--- src/rtl/cpu_pkg.sv ---
// Shared CPU types: branch kinds, ARMv8 condition codes, the NZCV flag
// record, the flag/branch FSM states and the condition evaluator.
package cpu_pkg;

  typedef enum logic [1:0] {
    BR_NONE   = 2'd0,
    BR_UNCOND = 2'd1,
    BR_CBZ    = 2'd2,
    BR_BCOND  = 2'd3
  } br_type_e;

  localparam logic [3:0] COND_EQ = 4'h0;
  localparam logic [3:0] COND_NE = 4'h1;
  localparam logic [3:0] COND_HS = 4'h2;
  localparam logic [3:0] COND_LO = 4'h3;
  localparam logic [3:0] COND_MI = 4'h4;
  localparam logic [3:0] COND_PL = 4'h5;
  localparam logic [3:0] COND_VS = 4'h6;
  localparam logic [3:0] COND_VC = 4'h7;
  localparam logic [3:0] COND_HI = 4'h8;
  localparam logic [3:0] COND_LS = 4'h9;
  localparam logic [3:0] COND_GE = 4'hA;
  localparam logic [3:0] COND_LT = 4'hB;
  localparam logic [3:0] COND_GT = 4'hC;
  localparam logic [3:0] COND_LE = 4'hD;
  localparam logic [3:0] COND_AL = 4'hE;
  localparam logic [3:0] COND_NV = 4'hF;

  typedef struct packed {
    logic n;
    logic z;
    logic c;
    logic v;
  } nzcv_t;

  typedef enum logic {
    FB_IDLE     = 1'b0,
    FB_REDIRECT = 1'b1
  } fb_state_e;

  // ARMv8 condition evaluation; AL and NV both always hold.
  function automatic logic cond_holds(input nzcv_t f, input logic [3:0] cond);
    logic r;
    case (cond)
      COND_EQ: r = f.z;
      COND_NE: r = ~f.z;
      COND_HS: r = f.c;
      COND_LO: r = ~f.c;
      COND_MI: r = f.n;
      COND_PL: r = ~f.n;
      COND_VS: r = f.v;
      COND_VC: r = ~f.v;
      COND_HI: r = f.c & ~f.z;
      COND_LS: r = ~f.c | f.z;
      COND_GE: r = (f.n == f.v);
      COND_LT: r = (f.n != f.v);
      COND_GT: r = ~f.z & (f.n == f.v);
      COND_LE: r = f.z | (f.n != f.v);
      default: r = 1'b1;
    endcase
    return r;
  endfunction

endpackage

--- src/rtl/zero_detect.sv ---
// Balanced zero detector: log2(WIDTH) levels of 2-input ORs, then an inverter.
// Nodes are stored heap-style: node[i] = node[2i+1] | node[2i+2], leaves at
// WIDTH-1 .. 2*WIDTH-2. WIDTH must be a power of two so every leaf sits at
// the same depth.
module zero_detect #(
  parameter int WIDTH = 64
) (
  input  logic [WIDTH-1:0] in_data,
  output logic             is_zero
);

  logic node [0:2*WIDTH-2];

  // Leaves of the OR tree
  for (genvar i = 0; i < WIDTH; i++) begin : g_leaf
    assign node[WIDTH-1+i] = in_data[i];
  end

  // Internal OR nodes
  for (genvar i = 0; i < WIDTH-1; i++) begin : g_node
    assign node[i] = node[2*i+1] | node[2*i+2];
  end

  assign is_zero = ~node[0];

endmodule

--- src/rtl/flag_branch_unit.sv ---
// EX-stage flag and branch unit: derives NZCV from the ALU result, holds the
// architectural flag register, resolves B / CBZ / B.cond and turns a taken
// branch into a registered one-cycle redirect/flush pulse.
module flag_branch_unit
  import cpu_pkg::*;
#(
  parameter int WIDTH    = 64,
  parameter bit FLAG_FWD = 1'b1
) (
  input  logic             clk,
  input  logic             reset,
  input  logic             ex_valid,
  input  logic             ex_set_flags,
  input  logic [WIDTH-1:0] alu_result,
  input  logic             alu_carry,
  input  logic             alu_overflow,
  input  logic [1:0]       br_type,
  input  logic [3:0]       br_cond,
  input  logic [WIDTH-1:0] cbz_operand,
  output logic [3:0]       nzcv,
  output logic             redirect,
  output logic             flush,
  output logic             busy
);

  logic      alu_zero;
  logic      cbz_zero;
  nzcv_t     live_flags;
  nzcv_t     eff_flags;
  nzcv_t     nzcv_d, nzcv_q;
  fb_state_e state_d, state_q;
  br_type_e  br;
  logic      take;

  zero_detect #(.WIDTH(WIDTH)) u_alu_zero (
    .in_data (alu_result),
    .is_zero (alu_zero)
  );

  zero_detect #(.WIDTH(WIDTH)) u_cbz_zero (
    .in_data (cbz_operand),
    .is_zero (cbz_zero)
  );

  assign br = br_type_e'(br_type);

  // Flags produced by the instruction now in EX, and the set B.cond looks at
  always_comb begin
    live_flags = '{n: alu_result[WIDTH-1], z: alu_zero, c: alu_carry, v: alu_overflow};
    eff_flags  = (FLAG_FWD && ex_set_flags) ? live_flags : nzcv_q;
  end

  // Branch resolution; shadow and invalid instructions never take
  always_comb begin
    // NOTE: every combinational output gets a default first so no path leaves it unassigned (no latch).
    take = 1'b0;
    if (ex_valid && (state_q == FB_IDLE)) begin
      case (br)
        BR_UNCOND: take = 1'b1;
        BR_CBZ:    take = cbz_zero;
        BR_BCOND:  take = cond_holds(eff_flags, br_cond);
        default:   take = 1'b0;
      endcase
    end
  end

  // Next NZCV: written only by a live flag-setting op outside the shadow
  always_comb begin
    nzcv_d = nzcv_q;
    if (ex_valid && ex_set_flags && (state_q == FB_IDLE)) begin
      nzcv_d = live_flags;
    end
  end

  // Next FSM state: REDIRECT lasts exactly one cycle
  always_comb begin
    state_d = state_q;
    case (state_q)
      FB_IDLE:     if (take) state_d = FB_REDIRECT;
      FB_REDIRECT: state_d = FB_IDLE;
      default:     state_d = FB_IDLE;
    endcase
  end

  // State and flag registers; reset drops any pending redirect
  always_ff @(posedge clk or posedge reset) begin
    // NOTE: sequential state uses non-blocking assignments so all flops sample pre-edge values.
    if (reset) begin
      state_q <= FB_IDLE;
      nzcv_q  <= '0;
    end else begin
      state_q <= state_d;
      nzcv_q  <= nzcv_d;
    end
  end

  assign nzcv     = nzcv_q;
  assign redirect = (state_q == FB_REDIRECT);
  assign flush    = (state_q == FB_REDIRECT);
  assign busy     = (state_q == FB_REDIRECT);

endmodule

--- config.mk ---
export PLATFORM = ihp-sg13g2
export DESIGN_NAME = flag_branch_unit
export DESIGN_NICKNAME = d
export VERILOG_FILES = /design/src/rtl/cpu_pkg.sv /design/src/rtl/zero_detect.sv /design/src/rtl/flag_branch_unit.sv
export SDC_FILE = /design/constraint.sdc
export NUM_CORES = 1
export LEC_CHECK = 0
export ABC_AREA = 1
export ABC_CLOCK_PERIOD_IN_PS = 1200
export BUFFER_PORTS_ARGS = -buffer_cell sg13g2_buf_2
export CORE_UTILIZATION = 29
export CTS_CLUSTER_DIAMETER = 80
export CTS_CLUSTER_SIZE = 8
export DETAILED_ROUTE_END_ITERATION = 16
export PLACE_DENSITY = 0.78
export SLEW_MARGIN = 25
export SYNTH_ARGS = -nofsm -noshare
export SYNTH_HDL_FRONTEND = slang
export SYNTH_SLANG_ARGS = --single-unit
export TNS_END_PERCENT = 30
--- constraint.sdc ---
create_clock -name clk -period 1.2 [get_ports clk]
set_input_delay 0.24 -clock clk [delete_from_list [all_inputs] [get_ports clk]]
set_output_delay 0.24 -clock clk [all_outputs]
set_load 0.02 [all_outputs]
==> run metrics, run 1 <==
ranking of synthesized cells by area=nor2_1, dfrbpq_1, nand2_1; Post-route DRC=0; PwrDens=roughly 240 nW/um^2; Cells after Synth=152; post-route ant nets=0; NumNets Final=between 400 and 500; HPWL Detailed=between 6000 and 7000 um; CP Capture Type=register; gpl congestion=~0.57; CTS tree=done; H-Tree Depth=1; leakage power=about 140 nW; final setup vio count=0; initial DRC count=90; final hold violation count=0; Least-Margin Pin Slew=approximately 0.16 ns; number of global-route vias before repair=about 1500; share of post-route cells with drive strength above 1=0.545; area share of the largest cell type after synthesis=0.182; fin area=just under 3000 um^2; first-pass GRT wire length=between 9000 and 10000 um; Syn Nets=between 200 and 300; Slew headroom=0.934; top cell type by total area after synthesis=nor2_1; Max Buffers Root-to-Sink=2; Via density=~4.6; Clock Sinks=5; Area Growth Syn to Fin=94.1%; initial antenna violation count=0; num ports=approximately 150; Post-Place Cells=between 300 and 400; gr usage total=0.0782; Setup Skew=~0.0028 ns; Yosys reg bits=5; drt wl/cell=about 23 um; Tap Count=0; fin cells=310; Tcrit/Tclk final=0.976; final hold slack=approximately 0.24 ns; largest net degree at the start of global routing=7; CTS buffer count=3; Power Total=about 0.7 mW; n_diodes=0; Tmin final=about 1.2 ns; Placement Cell Area=2880 um^2; worst-skew pair later-pin latency=between 0.15 and 0.2 ns; die width=107 um; critical path arrival=around 1.2 ns; grt ovf=0; IO buf count=146; VDD IR max=about 0.0040 V; clk root buf=buf_4; unique cell type count in the Yosys netlist=22; RSZ-0062 raised after global routing=yes; worst hold path class=in -> reg; f_max=853 MHz; largest fanout on the critical path=3; # fillers=312; Mapped Area=between 1500 and 2000 um^2; sequential fraction of the synthesis area=0.161; Die Span Y=~110 um; Initial DRT Pass Iterations=4; row cnt=18; Critical Path RT=approximately 1.3 ns; routed vias=~1400; final WL=roughly 7100 um; CORE AREA=roughly 4900 um^2; Setup Crit Path Kind=in -> reg; max cap viols=0; Slew Limit Fails=0; most frequent cells in the layout=buf_2, nor2_1, nand2_1, nor4_1; Initial Util=0.310; max-fanout violation count=0; post-layout util=0.602; clk slew on worst S/H paths=0.03 ns; most common cell after layout, fill and taps aside=buf_2; Setup crit start kind=input pin; status=finished clean; area of the die=between 10000 and 15000 um^2; Syn Area/Cell=approximately 10 um^2; Yosys warning count=1
-- synth_stat cells --
library cell and count:
nor2_1 38, nand2_1 31, nand4_1 5, or4_1 1, xnor2_1 1, dfrbpq_1 5
nor2_2 11, and2_1 1, nand3_1 6, nor3_1 1, o21ai_1 6, buf_8 1
nor4_1 16, nor2b_1 1, inv_1 10, xor2_1 1, nand2_2 3, nor3_2 1
buf_1 3, nand2b_1 3, a21oi_1 6, a21oi_2 1
-- registers in the layout (all words and copies together), names as in the netlist --
signal / count
nzcv: 4
busy: 1
-- stage by stage --
| step | setup slack [ns] | setup TNS, ns |
|---|---|---|
| floorplan | 0.0375 | 0 |
| global placement | -0.0750 | -0.0750 |
| detailed placement | -0.106 | -0.106 |
| CTS | 0.0532 | 0 |
| global route | -0.107 | -0.107 |
| finish | 0.0283 | 0 |
-- cell type report --
class / count / area, um^2 / share of cell area
Clock buffer: 3 / 43.5 / 0.0148
Clock inverter: 1 / 5.44 / 0.00185
Inverter: 10 / 56.2 / 0.0191
Multi-Input combinational cell: 133 / 1180 / 0.402
Sequential cell: 5 / 247 / 0.0837
Timing Repair Buffer: 158 / 1410 / 0.479
-- cells by family after synthesis --
logic type,Yosys count,synth area share
and+or+nand+nor,118,0.673
buffers and inverters,14,0.0657
AOI/OAI and AO/OA,13,0.0812
DFF,5,0.161
xor gates and xnor gates,2,0.0191
-- critical path: stages --
cell and delay [ns]:
buf_2 0.06, nor2_1 0.08, nand2_1 0.06, nor2_1 0.06
nand2_1 0.07, nor2_2 0.07, nand3_1 0.12, nand3_1 0.08
nand2_1 0.06, nand2_1 0.04, nand2_1 0.05, nand2_1 0.04
nand3_1 0.08, nand2_1 0.06, a21oi_2 0.05
-- timing repair --
item,CTS,global route
hold buffers,0,0
resized for setup,0,4
endpoints found under the setup margin,0,1
setup buffers,0,1
-- routing by layer --
layer / track usage / vias to the layer above / wire [um]
Metal1: - / 831 / -
Metal2: 0.229 / 579 / 4760
Metal3: 0.100 / 16 / 2250
Metal4: 0 / 0 / 81
Metal5: 0 / - / 0
-- power breakdown --
group / switching [mW] / internal, mW
Clock: 0.0538 / 0.0936
Sequential: 0.00780 / 0.249
Combinational: 0.131 / 0.178
-- path summary, 6_finish.rpt --
path / start / to / slack [ns] / cells past startpoint
setup reg to reg: nzcv[0]$_DFFE_PP0P_ / busy$_DFF_PP0_ / 0.04 / 11
hold / removal: ex_valid / busy$_DFF_PP0_ / 0.24 / 3
max in group asynchronous: reset / nzcv[0]$_DFFE_PP0P_ / 0.78 / 2
min in group asynchronous: reset / nzcv[2]$_DFFE_PP0P_ / 0.39 / 2
setup / recovery: alu_result[12] / busy$_DFF_PP0_ / 0.03 / 15
hold reg to reg: nzcv[2]$_DFFE_PP0P_ / nzcv[2]$_DFFE_PP0P_ / 0.30 / 2
No activity file was read; power rests on OpenSTA's default activity.
==> inputs of run 2 (changes only) <==
--- a/config.mk
+++ b/config.mk
@@ -12,6 +12,7 @@
 export CTS_CLUSTER_DIAMETER = 80
 export CTS_CLUSTER_SIZE = 8
 export DETAILED_ROUTE_END_ITERATION = 16
+export GPL_TIMING_DRIVEN = 0
 export PLACE_DENSITY = 0.78
 export SLEW_MARGIN = 25
 export SYNTH_ARGS = -nofsm -noshare
==> run metrics, run 2 (synthesis results as in run 1) <==
clk slew on worst S/H paths=0.03 ns (about the same); CTS buffer count=3 (unchanged); Least-Margin Pin Slew=0.154 ns (-0.0109 ns); Worst Hold Launch=ex_valid; gr usage total=0.0767 (-0.00148); n_diodes=0 (unchanged); worst reg-to-reg setup slack=0.01 ns (-0.03 ns); initial antenna violation count=0 (unchanged); Max Buffers Root-to-Sink=2 (unchanged); hold path endpoint=busy$_DFF_PP0_; Via density=4.66 (+1.4%); Setup Crit Path Kind=reg -> reg; Tap Count=0 (unchanged); drt wl/cell=22.6 um (-1.1%); area of the die=11500 um^2 (unchanged); Hold Crit Depth=3 (unchanged); IO buf count=145 (-0.68%); critical path arrival=1.23 ns (about the same); first-pass GRT wire length=9580 um (about the same); Largest register FFs=4 (unchanged); Tmin final=1.19 ns (+0.0171 ns); Slew headroom=0.939 (+0.00435); HPWL Detailed=6470 um (-1.3%); max cap viols=0 (unchanged); fin area=2910 um^2 (-1.2%); clk root buf=buf_4; number of global-route vias before repair=1453 (+0.069%); FF/Latch Area=245 um^2 (-0.74%); Post-route DRC=0 (unchanged); most frequent cells in the layout=buf_2, nor2_1, nand2_1, nor4_1, nor2_2; Metal3 wire length=2230 um (-0.58%); area of the multi-input gates=1180 um^2 (-0.61%); NumNets Final=444 (-1.6%); largest net degree at the start of global routing=9 (+2); final setup vio count=0 (unchanged); final hold violation count=0 (unchanged); VDD IR max=0.00426 V (+5.6%); share of post-route cells with drive strength above 1=0.558 (+0.0126); Area Growth Syn to Fin=91.8%; Clock Sinks=5 (unchanged); gpl congestion=0.572 (about the same); num ports=147 (unchanged); row cnt=18 (unchanged); worst-skew pair later-pin latency=0.16 ns (about the same); status=finished clean; CTS tree=done; Worst R2R Path Depth=11 (unchanged); Tcrit/Tclk final=0.991 (+0.0143); leakage power=136 nW (+0.21%); Critical R2R Launch=nzcv[0]$_DFFE_PP0P_; most common cell after layout, fill and taps aside=buf_2; reg2reg end=busy$_DFF_PP0_; max-fanout violation count=0 (unchanged); grt ovf=0 (unchanged); CORE AREA=4900 um^2 (unchanged); Die Span Y=107 um (unchanged); initial DRC count=67 (-26%); CP Capture Type=register; critical path startpoint=nzcv[0]$_DFFE_PP0P_; f_max=841 MHz (-1.4%); largest fanout on the critical path=2 (-1); Hold-fix buffers, CTS=0 (unchanged); worst hold path class=in -> reg; Slew Limit Fails=0 (unchanged); RSZ-0062 raised after global routing=yes; Initial Util=0.310 (unchanged); post-route ant nets=0 (unchanged); DRT Metal2 WL=4540 um (-4.6%); # fillers=325 (+4.2%); PwrDens=240 nW/um^2 (-0.90%); Initial DRT Pass Iterations=4 (unchanged); Placement Cell Area=2840 um^2 (-1.3%); WL Metal4=82 um (+1.2%); Power Total=0.699 mW (-2.1%); routed vias=1413 (-0.91%); H-Tree Depth=1 (unchanged); die width=107 um (unchanged); Critical Path RT=1.24 ns (about the same); Setup Skew=0.0000356 ns (-0.00276 ns); Setup crit start kind=register; final WL=6850 um (-3.3%)
==> run 2: metal layers <==
layer,global-route usage,share of wire
Metal4,0,0.012
Metal5,0,0
Metal3,0.101,0.33
Metal2,0.221,0.66
==> run 2: how the worst max path moves through the flow <==
stage	endpoint	cells after the start
3_5_place_dp	busy$_DFF_PP0_	12
2_1_floorplan	busy$_DFF_PP0_	10
5_1_grt	busy$_DFF_PP0_	11
3_3_place_gp	busy$_DFF_PP0_	15
6_report	busy$_DFF_PP0_	11
4_1_cts	busy$_DFF_PP0_	11
==> run 2: where the power goes <==
group	internal, mW	switching (mW)	total (mW)
combinational	0.177	0.126	0.303
sequential	0.248	0.00867	0.257
clock	0.0934	0.0450	0.138
==> run 2: repair_timing <==
action,4_1_cts,5_1_grt
pin swaps,5,7
gates resized for setup,1,4
setup endpoints to repair,1,1
setup buffers,0,1
==> run 2: layout make-up <==
type / count / share of cell area
Buffer: 4 / 0.0156
Clock inverter: 1 / 0.00187
Multi-Input combinational cell: 133 / 0.404
Inverter: 10 / 0.0199
Clock buffer: 3 / 0.0150
Sequential cell: 5 / 0.0841
Timing Repair Buffer: 147 / 0.459
==> run 2: worst max-delay path: stages, from the launching register on <==
cell and delay [ns]:
dfrbpq_1 0.19, inv_2 0.04, o21ai_1 0.15, xor2_1 0.14, o21ai_1 0.13, nand3_1 0.10
nand2_1 0.05, nand2_1 0.05, nand2_1 0.04, nand3_1 0.07, nand2_1 0.06, a21oi_2 0.05
==> run 2: stage by stage <==
| stage | hold slack (ns) | utilization | std cells | setup slack [ns] | TNS [ns] |
|---|---|---|---|---|---|
| 2_1_floorplan | 0.333 | - | 152 | 0.0375 | 0 |
| 3_3_place_gp | 0.294 | 0.579 | 297 | -0.102 | -0.102 |
| 3_5_place_dp | 0.299 | 0.580 | 298 | -0.220 | -0.220 |
| 4_1_cts | 0.251 | 0.590 | 302 | 0.00136 | 0 |
| 5_1_grt | 0.252 | 0.594 | 303 | -0.158 | -0.158 |
| 6_report | 0.253 | 0.594 | 303 | 0.0112 | 0 |
==> inputs of run 3 (changes only) <==
--- a/config.mk
+++ b/config.mk
@@ -14,6 +14,7 @@
 export DETAILED_ROUTE_END_ITERATION = 16
 export GPL_TIMING_DRIVEN = 0
 export PLACE_DENSITY = 0.78
+export RECOVER_POWER = 100
 export SLEW_MARGIN = 25
 export SYNTH_ARGS = -nofsm -noshare
 export SYNTH_HDL_FRONTEND = slang
==> run metrics, run 3 (synthesis results as in run 1) <==
PwrDens=239 nW/um^2 (-0.45%); worst hold path class=in -> reg; post-route ant nets=0 (unchanged); first-pass GRT wire length=9580 um (unchanged); number of global-route vias before repair=1453 (unchanged); initial antenna violation count=0 (unchanged); Hold-fix buffers, CTS=0 (unchanged); largest net degree at the start of global routing=9 (unchanged); fin area=2900 um^2 (-0.44%); row cnt=18 (unchanged); final WL=6860 um (+0.18%); num ports=147 (unchanged); initial DRC count=61 (-9.0%); fin cells=303 (unchanged); Tcrit/Tclk final=0.991 (about the same); RSZ-0062 raised after global routing=yes; clk root buf=buf_4; Initial Util=0.310 (unchanged); Slew Limit Fails=0 (unchanged); CTS buffer count=3 (unchanged); critical path arrival=1.23 ns (about the same); drt wl/cell=22.7 um (+0.18%); Largest register FFs=4 (unchanged); Tmin final=1.19 ns (-0.0000428 ns); H-Tree Depth=1 (unchanged); VDD IR max=0.00569 V (+33%); final hold slack=0.253 ns (-0.0000810 ns); max-fanout violation count=0 (unchanged); final setup vio count=0 (unchanged); max cap viols=0 (unchanged); status=finished clean; grt ovf=0 (unchanged); IO buf count=145 (unchanged); worst reg-to-reg setup slack=0.01 ns (about the same); worst-skew pair later-pin latency=0.16 ns (about the same); gr usage total=0.0767 (unchanged); # fillers=328 (+0.92%); final hold violation count=0 (unchanged); f_max=841 MHz (about the same); clk slew on worst S/H paths=0.03 ns (about the same); Max Buffers Root-to-Sink=2 (unchanged); Tap Count=0 (unchanged); Setup crit start kind=register; CP Capture Type=register; share of post-route cells with drive strength above 1=0.535 (-0.0231); Setup Crit Path Kind=reg -> reg; CTS tree=done; Critical Path RT=1.24 ns (about the same); NumNets Final=444 (unchanged); die width=107 um (unchanged); Initial DRT Pass Iterations=4 (unchanged); Slew headroom=0.939 (about the same); Via density=4.66 (unchanged); HPWL Detailed=6470 um (unchanged); leakage power=136 nW (about the same); most frequent cells in the layout=buf_2, nor2_1, nand2_1, nor4_1; gpl congestion=0.572 (unchanged); area of the die=11500 um^2 (unchanged); Placement Cell Area=2840 um^2 (unchanged); Setup Skew=0.000178 ns (+0.000142 ns); Die Span Y=107 um (unchanged); Clock Sinks=5 (unchanged); Post-route DRC=0 (unchanged); n_diodes=0 (unchanged); routed vias=1413 (unchanged); Post-Place Cells=298 (unchanged); CORE AREA=4900 um^2 (unchanged); largest fanout on the critical path=2 (unchanged); Least-Margin Pin Slew=0.154 ns (+0.00000668 ns); Area Growth Syn to Fin=90.9%; most common cell after layout, fill and taps aside=buf_2
run 3: cell types whose count changed in the layout (fill, tap and decap cells not counted):
cell	delta
buf_2	-7
buf_1	+7
run 3: cell type report:
type / instances / area (um^2) / area share
Timing Repair Buffer: 147 / 1320 / 0.457
Multi-Input combinational cell: 133 / 1180 / 0.406
Sequential cell: 5 / 245 / 0.0845
Inverter: 10 / 58.1 / 0.0200
Buffer: 4 / 45.4 / 0.0156
Clock buffer: 3 / 43.5 / 0.0150
Clock inverter: 1 / 5.44 / 0.00188
run 3: per-stage QoR:
step | setup TNS (ns) | worst slack [ns] | power [mW] | utilization
after floorplan | 0 | 0.0375 | 0.365 | -
after global placement | -0.102 | -0.102 | 0.547 | 0.579
after detailed placement | -0.220 | -0.220 | 0.556 | 0.580
after CTS | 0 | 0.00136 | 0.697 | 0.590
after global routing | -0.158 | -0.158 | 0.739 | 0.592
final | 0 | 0.0112 | 0.693 | 0.592
run 3: layer usage:
metal | GRT usage | routed length (um)
Metal2 | 0.221 | 4540
Metal3 | 0.101 | 2240
Metal4 | 0 | 82
Metal5 | 0 | 0
run 3: worst paths after layout:
| kind | startpoint | cells past startpoint | to |
|---|---|---|---|
| min reg2reg | nzcv[3]$_DFFE_PP0P_ | 2 | nzcv[3]$_DFFE_PP0P_ |
| max in group asynchronous | reset | 2 | nzcv[3]$_DFFE_PP0P_ |
| min | ex_valid | 3 | busy$_DFF_PP0_ |
| min in group asynchronous | reset | 2 | nzcv[2]$_DFFE_PP0P_ |
| max reg2reg | nzcv[0]$_DFFE_PP0P_ | 11 | busy$_DFF_PP0_ |
| max | nzcv[0]$_DFFE_PP0P_ | 11 | busy$_DFF_PP0_ |
run 3: power breakdown:
| part | internal (mW) | switching (mW) | total [mW] |
|---|---|---|---|
| sequential | 0.248 | 0.00847 | 0.257 |
| clock | 0.0934 | 0.0448 | 0.138 |
| combinational | 0.172 | 0.126 | 0.298 |
run 3: critical path: stages (launching register included):
cell and delay (ns):
dfrbpq_1 0.19, inv_2 0.04, o21ai_1 0.15, xor2_1 0.14
o21ai_1 0.13, nand3_1 0.10, nand2_1 0.05, nand2_1 0.05
nand2_1 0.04, nand3_1 0.07, nand2_1 0.06, a21oi_2 0.05
run 3: what timing repair did:
action                                  4_1_cts  5_1_grt
pin swaps                                     5        7
endpoints found under the setup margin        1        1
setup buffers                                 0        1
resized for setup                             1        4
hold endpoints to repair                      0        0
